### src/rtl/truth_table_sweeper.sv
// Sweeps all 16 input vectors through the external boolean evaluator, samples
// its output after a programmable settle time and grades the measured table.
module truth_table_sweeper #(
  parameter int          SETTLE_CYCLES = 1,
  parameter logic [15:0] EXPECTED      = 16'hD0D0
) (
  input  logic        clkWire,
  input  logic        rstWire,
  input  logic        startWire,
  input  logic        yWire,
  output logic        aWire,
  output logic        bWire,
  output logic        cWire,
  output logic        dWire,
  output logic        busyWire,
  output logic        doneWire,
  output logic        passWire,
  output logic [15:0] resultWire,
  output logic [4:0]  failCountWire,
  output logic [3:0]  failIndexWire
);

  typedef enum logic [1:0] {IDLE, SETTLE, SAMPLE, DONE} stateT;

  localparam logic [3:0] SETTLE_LOAD = 4'(SETTLE_CYCLES);

  stateT      state;
  stateT      nextState;
  logic [3:0] idx;
  logic [3:0] settleCnt;

  always_ff @(posedge clkWire or posedge rstWire) begin
    if (rstWire) state <= IDLE;
    else         state <= nextState;
  end

  always_comb begin
    nextState = state;
    case (state)
      IDLE:    if (startWire) nextState = SETTLE;
      SETTLE:  if (settleCnt <= 4'd1) nextState = SAMPLE;
      SAMPLE:  nextState = (idx == 4'd15) ? DONE : SETTLE;
      DONE:    nextState = IDLE;
      default: nextState = IDLE;
    endcase
  end

  // idx doubles as the registered evaluator vector; it is parked at 0 outside a sweep
  always_ff @(posedge clkWire or posedge rstWire) begin
    if (rstWire) begin
      idx           <= 4'd0;
      settleCnt     <= 4'd0;
      resultWire    <= 16'd0;
      failCountWire <= 5'd0;
      failIndexWire <= 4'd0;
      passWire      <= 1'b0;
    end else begin
      case (state)
        IDLE: begin
          if (startWire) begin
            resultWire    <= 16'd0;
            failCountWire <= 5'd0;
            failIndexWire <= 4'd0;
            passWire      <= 1'b0;
            idx           <= 4'd0;
            settleCnt     <= SETTLE_LOAD;
          end
        end
        SETTLE: begin
          if (settleCnt != 4'd0) settleCnt <= settleCnt - 4'd1;
        end
        SAMPLE: begin
          resultWire[idx] <= yWire;
          if (yWire != EXPECTED[idx]) begin
            failCountWire <= failCountWire + 5'd1;
            if (failCountWire == 5'd0) failIndexWire <= idx;
          end
          idx       <= (idx == 4'd15) ? 4'd0 : idx + 4'd1;
          settleCnt <= SETTLE_LOAD;
        end
        DONE: begin
          passWire <= (failCountWire == 5'd0);
        end
        default: begin
          idx <= 4'd0;
        end
      endcase
    end
  end

  assign {aWire, bWire, cWire, dWire} = idx;
  assign busyWire = (state != IDLE);
  assign doneWire = (state == DONE);

endmodule
### config.mk
export PLATFORM = ihp-sg13g2
export DESIGN_NAME = truth_table_sweeper
export DESIGN_NICKNAME = d
export VERILOG_FILES = /design/src/rtl/truth_table_sweeper.sv
export SDC_FILE = /design/constraint.sdc
export NUM_CORES = 1
export LEC_CHECK = 0
export BUFFER_PORTS_ARGS = -buffer_cell sg13g2_buf_2
export CAP_MARGIN = 15
export CELL_PAD_IN_SITES_DETAIL_PLACEMENT = 1
export CELL_PAD_IN_SITES_GLOBAL_PLACEMENT = 2
export CORE_MARGIN = 20
export CORE_UTILIZATION = 33
export DETAILED_ROUTE_END_ITERATION = 6
export PLACE_DENSITY_LB_ADDON = 0.08
export SLEW_MARGIN = 5
export SYNTH_ARGS = -nofsm -noshare
export SYNTH_HDL_FRONTEND = slang
export SYNTH_SLANG_ARGS = --single-unit
export TNS_END_PERCENT = 5
### constraint.sdc
create_clock -name clkWire -period 0.98 [get_ports clkWire]
set_input_delay 0.196 -clock clkWire [delete_from_list [all_inputs] [get_ports clkWire]]
set_output_delay 0.196 -clock clkWire [all_outputs]
set_load 0.05 [all_outputs]
### ihp-sg13g2_excerpts/config.mk
# From ihp-sg13g2/config.mk (excerpt)
# A value set with ?= is a default, which the design's own settings replace.
export DONT_USE_CELLS += \
sg13g2_lgcp_1 \
sg13g2_sighold \
sg13g2_slgcp_1 \
sg13g2_dfrbp_2
export MIN_ROUTING_LAYER    ?= Metal2
export MAX_ROUTING_LAYER    ?= Metal5
### ihp-sg13g2_excerpts/tech.lef
# From ihp-sg13g2/lef/sg13g2_tech.lef (excerpt)
LAYER Metal1
  TYPE ROUTING ;
  DIRECTION HORIZONTAL ;
  PITCH 0.42 ;
  WIDTH 0.16 ;
END Metal1
LAYER Metal2
  TYPE ROUTING ;
  DIRECTION VERTICAL ;
  PITCH 0.48 ;
  WIDTH 0.20 ;
END Metal2
LAYER Metal3
  TYPE ROUTING ;
  DIRECTION HORIZONTAL ;
  PITCH 0.42 ;
  WIDTH 0.20 ;
END Metal3
LAYER Metal4
  TYPE ROUTING ;
  DIRECTION VERTICAL ;
  PITCH 0.48 ;
  WIDTH 0.20 ;
END Metal4
LAYER Metal5
  TYPE ROUTING ;
  DIRECTION HORIZONTAL ;
  PITCH 0.42 ;
  WIDTH 0.20 ;
END Metal5
# From ihp-sg13g2/lef/sg13g2_stdcell.lef (excerpt)
SITE CoreSite
  CLASS CORE ;
  SIZE 0.48 BY 3.78 ;
END CoreSite
### ihp-sg13g2_excerpts/setRC.tcl
# From ihp-sg13g2/setRC.tcl (excerpt)
# Resistance in kohm and capacitance in pF, per um of wire. Final timing uses extracted values instead.
set_layer_rc -layer Metal2 -resistance 2.53519E-03 -capacitance 1.69121E-04
set_layer_rc -layer Metal3 -resistance 1.54329E-03 -capacitance 1.82832E-04
set_layer_rc -layer Metal4 -resistance 6.31424E-04 -capacitance 1.66454E-04
set_layer_rc -layer Metal5 -resistance 6.84051E-04 -capacitance 8.57431E-05
set_wire_rc -signal -resistance 2.07259E-03 -capacitance 1.73072E-04
set_wire_rc -clock -resistance 2.48603E-03 -capacitance 1.44812E-04
### ihp-sg13g2_excerpts/cells.lib
/* An excerpt, not the whole library; the values are those that the flow read. Cells: for some kinds
   of gate, the type with the most instances after synthesis of run 1. It also covers part of the
   worst setup path after synthesis of run 1. Delay tables are given for some arcs of that path, cut
   to the rows and columns near its slews and loads. Of an arc's conditions, only those that set its
   delay on the path are kept. Other cells, attributes and tables are omitted. */
/* ihp-sg13g2/lib/sg13g2_stdcell_typ_1p20V_25C.lib */
library (sg13g2_stdcell_typ_1p20V_25C) {
  delay_model : table_lookup;
  capacitive_load_unit (1,pf);
  leakage_power_unit : "1pW";
  time_unit : "1ns";
  voltage_unit : "1V";
  input_threshold_pct_fall : 50;
  input_threshold_pct_rise : 50;
  nom_temperature : 25;
  nom_voltage : 1.2;
  output_threshold_pct_fall : 50;
  output_threshold_pct_rise : 50;
  slew_lower_threshold_pct_fall : 20;
  slew_lower_threshold_pct_rise : 20;
  slew_upper_threshold_pct_fall : 80;
  slew_upper_threshold_pct_rise : 80;
  operating_conditions (sg13g2_stdcell_typ_1p20V_25C) {
    process : 1;
    temperature : 25;
    voltage : 1.2;
  }
  lu_table_template (TIMING_DELAY_7x7ds1) {
    variable_1 : input_net_transition;
    variable_2 : total_output_net_capacitance;
  }
  cell (sg13g2_a21o_1) {
    area : 12.7008;
    pin (X) {
      direction : "output";
      function : "((A1*A2)+B1)";
      timing () {
        related_pin : "A2";
        timing_sense : positive_unate;
        timing_type : combinational;
        when : "!B1";
        cell_fall (TIMING_DELAY_7x7ds1) {
          index_1 ("0.0186, 0.0966, 0.174");
          index_2 ("0.001, 0.0234, 0.039");
          values ( \
            "0.100553, 0.165033, 0.201213", \
            "0.131804, 0.196942, 0.23306", \
            "0.153553, 0.220067, 0.256482" \
          );
        }
      }
    }
    pin (A1) {
      direction : "input";
      capacitance : 0.00271758;
    }
    pin (A2) {
      direction : "input";
      capacitance : 0.00280734;
    }
    pin (B1) {
      direction : "input";
      capacitance : 0.00263163;
    }
  }
  cell (sg13g2_dfrbpq_1) {
    area : 48.9888;
    cell_leakage_power : 510.516;
    pin (Q) {
      direction : "output";
      function : "IQ";
      timing () {
        related_pin : "CLK";
        timing_sense : non_unate;
        timing_type : rising_edge;
        cell_rise (TIMING_DELAY_7x7ds1) {
          index_1 ("0.0186, 0.0966");
          index_2 ("0.039, 0.0648");
          values ( \
            "0.264872, 0.336742", \
            "0.303134, 0.374646" \
          );
        }
      }
    }
    pin (CLK) {
      direction : "input";
      capacitance : 0.00276968;
    }
    pin (D) {
      direction : "input";
      capacitance : 0.00141962;
    }
    pin (RESET_B) {
      direction : "input";
      capacitance : 0.00508666;
    }
    ff (IQ,IQN) {
      clear : "RESET_B'";
      clocked_on : "CLK";
      next_state : "D";
    }
  }
  cell (sg13g2_mux2_1) {
    area : 18.144;
    pin (X) {
      direction : "output";
      function : "(!S*A0)+(S*A1)";
      timing () {
        related_pin : "S";
        timing_sense : negative_unate;
        timing_type : combinational;
        when : "(A0 * !A1)";
        cell_fall (TIMING_DELAY_7x7ds1) {
          index_1 ("0.174, 0.3294, 0.6408");
          index_2 ("0.001, 0.0234");
          values ( \
            "0.193266, 0.259153", \
            "0.223782, 0.289763", \
            "0.268417, 0.334422" \
          );
        }
      }
    }
    pin (A0) {
      direction : "input";
      capacitance : 0.00278055;
    }
    pin (A1) {
      direction : "input";
      capacitance : 0.00288461;
    }
    pin (S) {
      direction : "input";
      capacitance : 0.00505031;
    }
  }
  cell (sg13g2_nand2_1) {
    area : 7.2576;
    cell_leakage_power : 81.2456;
    pin (Y) {
      direction : "output";
      function : "!(A*B)";
    }
    pin (A) {
      direction : "input";
      capacitance : 0.00288593;
    }
    pin (B) {
      direction : "input";
      capacitance : 0.00297812;
    }
  }
  cell (sg13g2_nand2_2) {
    area : 10.8864;
    pin (Y) {
      direction : "output";
      function : "!(A*B)";
      timing () {
        related_pin : "A";
        timing_sense : negative_unate;
        timing_type : combinational;
        cell_fall (TIMING_DELAY_7x7ds1) {
          index_1 ("0.0186, 0.0966");
          index_2 ("0.001, 0.0468");
          values ( \
            "0.027759, 0.128487", \
            "0.0486642, 0.169885" \
          );
        }
      }
    }
    pin (A) {
      direction : "input";
      capacitance : 0.00559162;
    }
    pin (B) {
      direction : "input";
      capacitance : 0.00571313;
    }
  }
  cell (sg13g2_o21ai_1) {
    area : 9.072;
    cell_leakage_power : 126.64;
    pin (Y) {
      direction : "output";
      function : "!((A1+A2)*B1)";
    }
    pin (A1) {
      direction : "input";
      capacitance : 0.00337155;
    }
    pin (A2) {
      direction : "input";
      capacitance : 0.0033406;
    }
    pin (B1) {
      direction : "input";
      capacitance : 0.00320963;
    }
  }
}
Cells and area after synthesis of run 1, for the excerpt's cell types
Cells by type
  dfrbpq_1: number 36, area 1763.6 sq um
  nand2_1: number 27, area 196.0 sq um
  o21ai_1: number 26, area 235.9 sq um
  a21o_1: number 9, area 114.3 sq um
  mux2_1: number 4, area 72.6 sq um
  nand2_2: number 2, area 21.8 sq um
  types not in the excerpt (20): number 105, area 968.7 sq um
  total: number 209, area 3372.8 sq um

Worst setup path after synthesis of run 1, arc by arc
Ideal clock, no wire load.
Launch
  kind: register to register
  clock arrival at the launching flip-flop: 0.0000 ns
Arc by arc
  dfrbpq_1: timing arc CLK -> Q, edges rise -> rise, input slew 0.0000 ns, load capacitance 0.0527 pF, arc delay 0.2938 ns
  buf_2: timing arc A -> X, edges rise -> rise, input slew 0.2204 ns, load capacitance 0.0316 pF, arc delay 0.1777 ns
  nand2_2: timing arc A -> Y, edges rise -> fall, input slew 0.0793 ns, load capacitance 0.0051 pF, arc delay 0.0544 ns
  xnor2_1: timing arc B -> Y, edges fall -> rise, input slew 0.0389 ns, load capacitance 0.0227 pF, arc delay 0.1855 ns
  mux2_1: timing arc S -> X, edges rise -> fall, input slew 0.2147 ns, load capacitance 0.0028 pF, arc delay 0.2064 ns
  a21o_1: timing arc A2 -> X, edges fall -> fall, input slew 0.0423 ns, load capacitance 0.0014 pF, arc delay 0.1113 ns
End of the path
  arrival time: 1.0292 ns
  required time: 0.8611 ns
  setup slack: -0.1681 ns

==> metrics.txt, run 1 <==
share of the synthesized area in the top cell type=52.3%; DRC errors left=2; crit-path max FO=4; Max stage delay on crit path=around 0.19 ns; clk_skew=roughly 0.0061 ns; Mapped Avg Cell Area=between 15 and 20 um^2; Yosys reg bits=36; global-route wire length before repair=around 13000 um; Worst-path clk slew=0.04 ns; Worst Path Required=1.10 ns; Via Count=around 1800; status=finished, violations left; max-cap violation count=0; share of cells above drive strength 1=between 30% and 40%; Yosys cell types=26; Gate Count Post-Synth=between 200 and 250; synth top area cells=dfrbpq_1 (52%), nand3_1 (7.0%), o21ai_1 (7.0%); all-layer global routing usage=5.77%; die width=~140 um; post-synthesis cell area=3370 um^2; initial antenna violation count=0; Metal4 Routed Length=roughly 110 um; Final setup violation count=3; Die Span Y=141 um; TritonCTS clock tree=built; Least-Margin Pin Slew=~0.18 ns; CTS Sinks=36; # Taps=0; CTS root buf=buf_4; die area=19900 um^2; post-DR wirelength/cell=26.0 um; DR pass1 iterations=7; Leak Pwr=0.336 uW; Setup crit end kind=flop; PwrDens=1080 nW/um^2; Max Slew Vio Count=0; IO Pins=36; Worst Hold Slack=0.292 ns; total CTS buffers=9; Final Worst Setup Slack=-0.0168 ns; relative slew slack=93.0%; Period minus WS final=around 1 ns; Buffers on Ports=35; synthesized netlist net count=~210; largest net degree at the start of global routing=9; fin crit share=102%; H-Tree Depth=3; detailed-route wire length=8010 um; final instance area=roughly 4500 um^2; Inst Count DP=roughly 280; Diodes inserted=0; CORE AREA=between 9000 and 10000 um^2; cell area after placement=3990 um^2; pins over their fanout limit=0; Starting Density=34.0%; Setup crit start kind=flop; final hold violations=0; violated checks=DRC, setup timing; Buffers & Inverters on Critical Path=1; Max Fclk=1000 MHz; Data arrival, critical path=1.11 ns; Slowest-stage cell, CP=dfrbpq_2; hold crit path type=flop to flop; Yosys Warn Count=1; largest area contributor in the netlist=dfrbpq_1; routed wl Metal3=3300 um; total grt overflow=0; # rows=26; Top delay family on crit path=flip-flops; post-synthesis sequential area ratio=52.3%; VDD IR-drop max=about 7.2 mV; DP HPWL=6240 um; Synth Flop Type=dfrbpq_1; area delta synth->final=32.0%; Non-Filler Instances=308; wl on Metal2=4600 um; post-route ant nets=0; RSZ-0062 raised after global routing=yes; Crit Path Class=flop to flop; Top Layer Used=Metal4; clk buf depth=2; most instantiated library cell after synthesis=dfrbpq_1; clock latency on the worst-skew pair=around 0.23 ns; drt first-iter violations=62; routability cong.=between 0.4 and 0.5; Post-synth top cells=dfrbpq_1 (36), nand2_1 (27), nand3_1 (26), o21ai_1 (26), inv_1 (11); crit-path cells=nand2b_2, nand2_2, xnor2_1, buf_1, mux2_1, a21o_1; drt via density=5.86; vias in the first global route=between 1500 and 2000; Layout Nets=307
[tightest hold or removal path: cells and delay by family, from the launching register on]
| family | cells | cell delay [ns] |
|---|---|---|
| DFF | 1 | 0.18 |
| and+or+nand+nor | 1 | 0.04 |
| AOI/OAI and AO/OA | 1 | 0.04 |
[cells by family after synthesis]
kind of cell	after synthesis	share of synthesized area, %
muxes	4	2.15
and+or+nand+nor	102	26.7
buffers and inverters	22	5.43
DFF	36	52.3
xor gates and xnor gates	1	0.430
AOI/OAI and AO/OA	44	13.0
[metal layers]
metal | up-vias | global-route usage [%]
Metal3 | 18 | 8.46
Metal4 | 0 | 0
Metal2 | 841 | 15.5
Metal1 | 945 | -
Metal5 | - | 0
[report_power, final]
| group | total, uW | internal (uW) | switching, uW |
|---|---|---|---|
| Clock | 741 | 383 | 358 |
| Combinational | 1640 | 664 | 978 |
| Sequential | 2420 | 2300 | 112 |
[metrics by stage]
step	utilization, %	total power (uW)	setup WS, ns	TNS (ns)
after global routing	44.9	5030	-0.0811	-0.834
after CTS	43.9	4780	-0.0165	-0.105
after floorplan	-	3370	-0.0658	-2.30
after global placement	40.3	3830	-0.0491	-0.0633
after detailed placement	40.3	3870	-0.0315	-0.324
final	44.9	4800	-0.0168	-0.0217
[path summary, 6_finish.rpt]
kind / startpoint / depth (start not counted) / slack, ns / to
max: idx[1]$_DFFE_PP0P_ / 6 / -0.02 / failCountWire[0]$_DFFE_PP0P_
min in group asynchronous: rstWire / 3 / 0.31 / idx[1]$_DFFE_PP0P_
min: resultWire[0]$_DFFE_PP0P_ / 2 / 0.29 / resultWire[0]$_DFFE_PP0P_
min reg2reg: resultWire[0]$_DFFE_PP0P_ / 2 / 0.29 / resultWire[0]$_DFFE_PP0P_
max reg2reg: idx[1]$_DFFE_PP0P_ / 6 / -0.02 / failCountWire[0]$_DFFE_PP0P_
max in group asynchronous: rstWire / 4 / 0.43 / resultWire[3]$_DFFE_PP0P_
[cells in the final DEF (no fill, tap or decap), drive strengths merged]
master	count
and3	2
nor4	1
a21oi	5
buf	106
nand3	26
mux2	4
nand2b	4
inv	15
nor2b	6
a21o	9
or2	2
o21ai	26
nor3	10
xnor2	1
a22oi	4
nand4	4
dfrbpq	36
and2	7
or3	1
nand2	29
nor2	10
[sequential cells by signal, summed over array words and instances, names as in the netlist]
register / cells
resultWire: 16
state: 2
idx: 4
failCountWire: 5
settleCnt: 4
passWire: 1
failIndexWire: 4
[area by class of cell]
cell class | instances | area (um^2)
clock buffer | 12 | 152
fill | 712 | 5460
sequential | 36 | 1780
clock inverter | 4 | 21.8
timing repair buffer | 94 | 947
inverter | 11 | 74.4
multi-input combinational | 151 | 1480
[repair_timing]
item | CTS | global route
gates cloned | 0 | 0
hold buffers | 0 | 0
setup endpoints to repair | 23 | 33
gates resized for setup | 27 | 19
pin swaps | 9 | 8
setup buffers | 6 | 3
No activity file was read; power rests on OpenSTA's default activity.
==> run 2, diff against run 1 <==
- SETUP_SLACK_MARGIN: unset -> 0.3
==> run 2 against run 1 <==
Largest cell class unchanged. Register-to-register slack worse by 0.03 ns. Wire length is 1.1% higher. Clock skew is 0.0020 ns higher. The run ends with setup timing unresolved. Final cell count up 1.6%. Utilization up 5.6 points. Count of clock-buffer cells in the layout unchanged. Combinational power is 20% higher. Critical endpoint unchanged. Setup slack lost 0.028 ns.
==> metrics.txt, run 2 (synthesis results as in run 1) <==
area delta synth->final=48.5% (was 32.0%); global-route wire length before repair=12900 um (was 12700 um); Inst Count DP=287 (was 283); Setup crit end kind=flop (unchanged); RSZ-0062 raised after global routing=yes (unchanged); drt first-iter violations=105 (was 62); drt via density=5.75 (was 5.86); violated checks=setup timing (was DRC, setup timing); Reg with most FFs=resultWire (unchanged); share of cells above drive strength 1=39.0% (was 31.2%); Setup crit start kind=flop (unchanged); max reg flops=16 (unchanged); routed wl Metal3=3300 um (about the same); Leak Pwr=0.320 uW (was 0.336 uW); Worst Path Required=1.09 ns (was 1.10 ns); Top delay family on crit path=flip-flops (unchanged); # rows=26 (unchanged); Slowest-stage cell, CP=dfrbpq_2 (unchanged); post-DR wirelength/cell=25.9 um (was 26.0 um); Max stage delay on crit path=0.19 ns (about the same); all-layer global routing usage=5.90% (was 5.77%); Diodes inserted=0 (unchanged); initial antenna violation count=0 (unchanged); final hold violations=0 (unchanged); Hold-fix buffers, CTS=0 (unchanged); H-Tree Depth=3 (unchanged); CORE AREA=9910 um^2 (unchanged); clock latency on the worst-skew pair=0.23 ns (about the same); fin util=50.5% (was 44.9%); PwrDens=1030 nW/um^2 (was 1080 nW/um^2); cell area after placement=4020 um^2 (was 3990 um^2); pins over their fanout limit=0 (unchanged); IO Pins=36 (unchanged); Buffers & Inverters on Critical Path=1 (unchanged); relative slew slack=92.0% (was 93.0%); DP HPWL=6410 um (was 6240 um); Least-Margin Pin Slew=0.201 ns (was 0.176 ns); CTS Sinks=36 (unchanged); die area=19900 um^2 (unchanged); Starting Density=34.0% (unchanged); Max Slew Vio Count=0 (unchanged); largest net degree at the start of global routing=9 (unchanged); vias in the first global route=1921 (was 1902); clk buf depth=2 (unchanged); total grt overflow=0 (unchanged); wl on Metal2=4660 um (was 4600 um); final instance area=5010 um^2 (was 4450 um^2); TritonCTS clock tree=built (unchanged); Via Count=1801 (was 1804); total CTS buffers=9 (unchanged); Buffers on Ports=35 (unchanged); Crit Path Class=flop to flop (unchanged); max-cap violation count=0 (unchanged); Worst-path clk slew=0.04 ns (about the same); most frequent cells in the layout=buf_1 (38), buf_8 (35), dfrbpq_2 (27) (was buf_2 (46), buf_1 (36), dfrbpq_1 (29)); crit-path max FO=4 (unchanged); Period minus WS final=1.02 ns (was 0.997 ns); Die Span Y=141 um (unchanged); die width=141 um (unchanged); CTS root buf=buf_4 (unchanged); crit-path cells=nand2b_2, nand2_2, xnor2_1, buf_1, mux2_1, a21o_1 (unchanged); DR pass1 iterations=4 (was 7); Layout Nets=312 (was 307); most common cell after layout, fill and taps aside=buf_1 (was buf_2); Final Worst Setup Slack=-0.0445 ns (was -0.0168 ns); hold crit path type=flop to flop (unchanged); fin crit share=105% (was 102%); # Taps=0 (unchanged); detailed-route wire length=8100 um (was 8010 um); Max Fclk=976 MHz (was 1000 MHz); DRC errors left=0 (was 2); Final setup violation count=8 (was 3); Data arrival, critical path=1.14 ns (was 1.11 ns); routability cong.=0.476 (was 0.477); status=finished, violations left (unchanged); largest registers=resultWire: 16 flops, failCountWire: 5 flops (unchanged); Metal4 Routed Length=140 um (was 105 um); VDD IR-drop max=6.44 mV (was 7.24 mV); post-route ant nets=0 (unchanged); clk_skew=0.00808 ns (was 0.00611 ns); Non-Filler Instances=313 (was 308)
run 2: cell types whose count changed in the layout (fill, tap and decap cells not counted), moves of 3 or more:
| cell | previous run | this run |
|---|---|---|
| dfrbpq_1 | 29 | 9 |
| buf_2 | 46 | 21 |
| buf_16 | 0 | 3 |
| dfrbpq_2 | 7 | 27 |
| buf_8 | 8 | 35 |
run 2: layout make-up:
| class | instances | area [um^2] |
|---|---|---|
| Clock buffer | 12 | 152 |
| Clock inverter | 4 | 21.8 |
| Fill cell | 670 | 4900 |
| Inverter | 11 | 63.5 |
| Multi-Input combinational cell | 151 | 1480 |
| Sequential cell | 36 | 1810 |
| Timing Repair Buffer | 99 | 1480 |
run 2: report_power, final:
group	total [uW]	internal, uW	switching [uW]
logic	1970	949	1020
clock network	740	383	357
registers	2450	2320	128
run 2: final timing paths:
path	startpoint	endpoint	slack, ns	cells after the start
min in group asynchronous	rstWire	resultWire[1]$_DFFE_PP0P_	0.31	3
min reg2reg	resultWire[9]$_DFFE_PP0P_	resultWire[9]$_DFFE_PP0P_	0.30	2
max reg2reg	idx[1]$_DFFE_PP0P_	failCountWire[0]$_DFFE_PP0P_	-0.04	6
min	resultWire[9]$_DFFE_PP0P_	resultWire[9]$_DFFE_PP0P_	0.30	2
max in group asynchronous	rstWire	failCountWire[4]$_DFFE_PP0P_	0.44	4
max	idx[1]$_DFFE_PP0P_	failCountWire[0]$_DFFE_PP0P_	-0.04	6
run 2: per-layer routing:
layer	part of all wire [%]	vias to the layer above	track usage (%)
Metal1	-	953	-
Metal2	58	824	16.1
Metal3	41	24	8.50
Metal4	1.7	0	0
Metal5	0	-	0
run 2: worst reg2reg max path, stage delays in order (launching register included):
cell and delay [ns]:
dfrbpq_2 0.19, nand2b_2 0.11, nand2_2 0.04, xnor2_1 0.18, buf_1 0.13, mux2_1 0.16, a21o_1 0.12
run 2: timing repair:
action | CTS | global route
endpoints found under the setup margin | 68 | 68
setup buffers | 8 | 2
gates resized for setup | 116 | 15
pin swaps | 12 | 10
run 2: stage by stage:
stage               setup slack [ns]  power [uW]  hold WS [ns]  setup TNS (ns)
floorplan                    -0.0658        3370         0.267           -2.28
detailed placement           -0.0536        3880         0.282          -0.220
finish                       -0.0445        5160         0.305         -0.0872
global placement             -0.0365        3840         0.274         -0.0435
CTS                          -0.0248        5150         0.301          -0.129
global route                 -0.0825        5390         0.309           -1.11
==> run 3, diff against run 2 <==
- SKIP_LAST_GASP: unset -> 1
==> run 3 against run 2 <==
The flow still finishes with violations (setup timing). Wire length increased by 0.12%. Setup slack improved by 0.0038 ns. Count of clock-buffer cells in the layout unchanged. Global-route usage is 0.077 points lower. Via count increased by 0.28%. Sequential power is 2% lower. Clock power about the same. Critical path type unchanged.
==> metrics.txt, run 3 (synthesis results as in run 1) <==
Setup crit start kind=flop (unchanged); Reg with most FFs=resultWire (unchanged); Buffers on Ports=35 (unchanged); detailed-route wire length=8110 um (was 8100 um); drt via density=5.75 (about the same); FILL cells=712 (was 670); area delta synth->final=31.6% (was 48.5%); die width=141 um (unchanged); vias in the first global route=1920 (was 1921); Worst Path Required=1.10 ns (was 1.09 ns); Via Count=1806 (was 1801); Final setup violation count=5 (was 8); # rows=26 (unchanged); hold crit path type=flop to flop (unchanged); violated checks=setup timing (unchanged); Crit Path Class=flop to flop (unchanged); max reg flops=16 (unchanged); post-DR wirelength/cell=25.8 um (was 25.9 um); crit-path max FO=4 (unchanged); final instance area=4440 um^2 (was 5010 um^2); clock latency on the worst-skew pair=0.23 ns (about the same); routability cong.=0.476 (unchanged); total CTS buffers=9 (unchanged); post-route ant nets=0 (unchanged); Top delay family on crit path=flip-flops (unchanged); most frequent cells in the layout=buf_1 (50), buf_2 (42), dfrbpq_1 (29) (was buf_1 (38), buf_8 (35), dfrbpq_2 (27)); Inst Count DP=287 (unchanged); fin crit share=104% (was 105%); Data arrival, critical path=1.14 ns (about the same); Die Span Y=141 um (unchanged); pre-CTS setup slack=-0.0536 ns (unchanged); IO Pins=36 (unchanged); CTS root buf=buf_4 (unchanged); cell area after placement=4020 um^2 (unchanged); largest net degree at the start of global routing=9 (unchanged); Non-Filler Instances=314 (was 313); Final Worst Setup Slack=-0.0408 ns (was -0.0445 ns); largest registers=resultWire: 16 flops, failCountWire: 5 flops (unchanged); all-layer global routing usage=5.82% (was 5.90%); relative slew slack=92.4% (was 92.0%); die area=19900 um^2 (unchanged); total grt overflow=0 (unchanged); crit-path cells=nand2b_2, nand2_2, xnor2_1, buf_1, mux2_1, a21o_1 (unchanged); Diodes inserted=0 (unchanged); Layout Nets=313 (was 312); PwrDens=1090 nW/um^2 (was 1030 nW/um^2); Period minus WS final=1.02 ns (about the same); drt first-iter violations=104 (was 105); CTS Sinks=36 (unchanged); TNS Setup=-0.0735 ns (was -0.0872 ns); Max Fclk=980 MHz (was 976 MHz); most common cell after layout, fill and taps aside=buf_1 (unchanged); max-cap violation count=0 (unchanged); Worst-path clk slew=0.04 ns (about the same); Buffers & Inverters on Critical Path=1 (unchanged); final hold violations=0 (unchanged); status=finished, violations left (unchanged); fin util=44.8% (was 50.5%); # Taps=0 (unchanged); initial antenna violation count=0 (unchanged); Starting Density=34.0% (unchanged); Leak Pwr=0.335 uW (was 0.320 uW); DRC errors left=0 (unchanged); TritonCTS clock tree=built (unchanged); clk_skew=0.00696 ns (was 0.00808 ns); global-route wire length before repair=12700 um (was 12900 um); Setup crit end kind=flop (unchanged); CORE AREA=9910 um^2 (unchanged); VDD IR-drop max=5.02 mV (was 6.44 mV); Least-Margin Pin Slew=0.192 ns (was 0.201 ns); Max Slew Vio Count=0 (unchanged); pins over their fanout limit=0 (unchanged); share of cells above drive strength 1=26.4% (was 39.0%); RSZ-0062 raised after global routing=yes (unchanged); Slowest-stage cell, CP=dfrbpq_2 (unchanged); DR pass1 iterations=4 (unchanged); clk buf depth=2 (unchanged); Max stage delay on crit path=0.18 ns (was 0.19 ns); DP HPWL=6410 um (unchanged); H-Tree Depth=3 (unchanged)
## run 3: cell types whose count changed in the layout (fill, tap and decap cells not counted), moves of 2 or more
cell | previous run | this run
dfrbpq_2 | 27 | 7
buf_8 | 35 | 7
buf_4 | 14 | 12
nand2_2 | 6 | 2
buf_1 | 38 | 50
buf_2 | 21 | 42
dfrbpq_1 | 9 | 29
nand2_1 | 23 | 27
buf_16 | 3 | 1
## run 3: what timing repair did
item                                    4_1_cts  5_1_grt
endpoints found under the setup margin       68       68
pin swaps                                     4        4
setup buffers                                 8        3
hold buffers                                  0        0
hold endpoints to repair                      0        0
resized for setup                            25        6
## run 3: layout make-up
type	count	area [um^2]	share of cell area, %
multi-input combinational	151	1450	32.7
timing repair buffer	100	976	22.0
clock buffer	12	152	3.43
inverter	11	63.5	1.43
clock inverter	4	21.8	0.490
sequential	36	1780	40.0
## run 3: tightest hold or removal path: cells and delay by family, from the launching register on
family             cells  cell delay [ns]
AOI/OAI and AO/OA      1             0.04
DFF                    1             0.19
and+or+nand+nor        1             0.04
## run 3: final timing paths
check	startpoint	end	slack (ns)	cells past startpoint
max in group asynchronous	rstWire	failCountWire[4]$_DFFE_PP0P_	0.44	4
max reg2reg	idx[1]$_DFFE_PP0P_	failCountWire[0]$_DFFE_PP0P_	-0.04	6
min	resultWire[9]$_DFFE_PP0P_	resultWire[9]$_DFFE_PP0P_	0.29	2
max	idx[1]$_DFFE_PP0P_	failCountWire[0]$_DFFE_PP0P_	-0.04	6
min in group asynchronous	rstWire	resultWire[1]$_DFFE_PP0P_	0.31	3
min reg2reg	resultWire[9]$_DFFE_PP0P_	resultWire[9]$_DFFE_PP0P_	0.29	2
## run 3: power by group
group / total [uW] / internal [uW] / switching (uW)
combinational: 1680 / 695 / 986
sequential: 2400 / 2300 / 101
clock: 743 / 383 / 360
total: 4830 / 3380 / 1450
## run 3: through the flow
step	hold WS [ns]	total power, uW
3_5_place_dp	0.282	3880
3_3_place_gp	0.274	3840
2_1_floorplan	0.267	3370
6_report	0.293	4830
4_1_cts	0.294	4850
5_1_grt	0.305	5060
## run 3: layer usage
layer	routed length, um	vias to the layer above	GRT usage [%]
Metal2	4700	831	15.7
Metal1	-	957	-
Metal5	0	-	0
Metal4	78	0	0
Metal3	3330	18	8.52
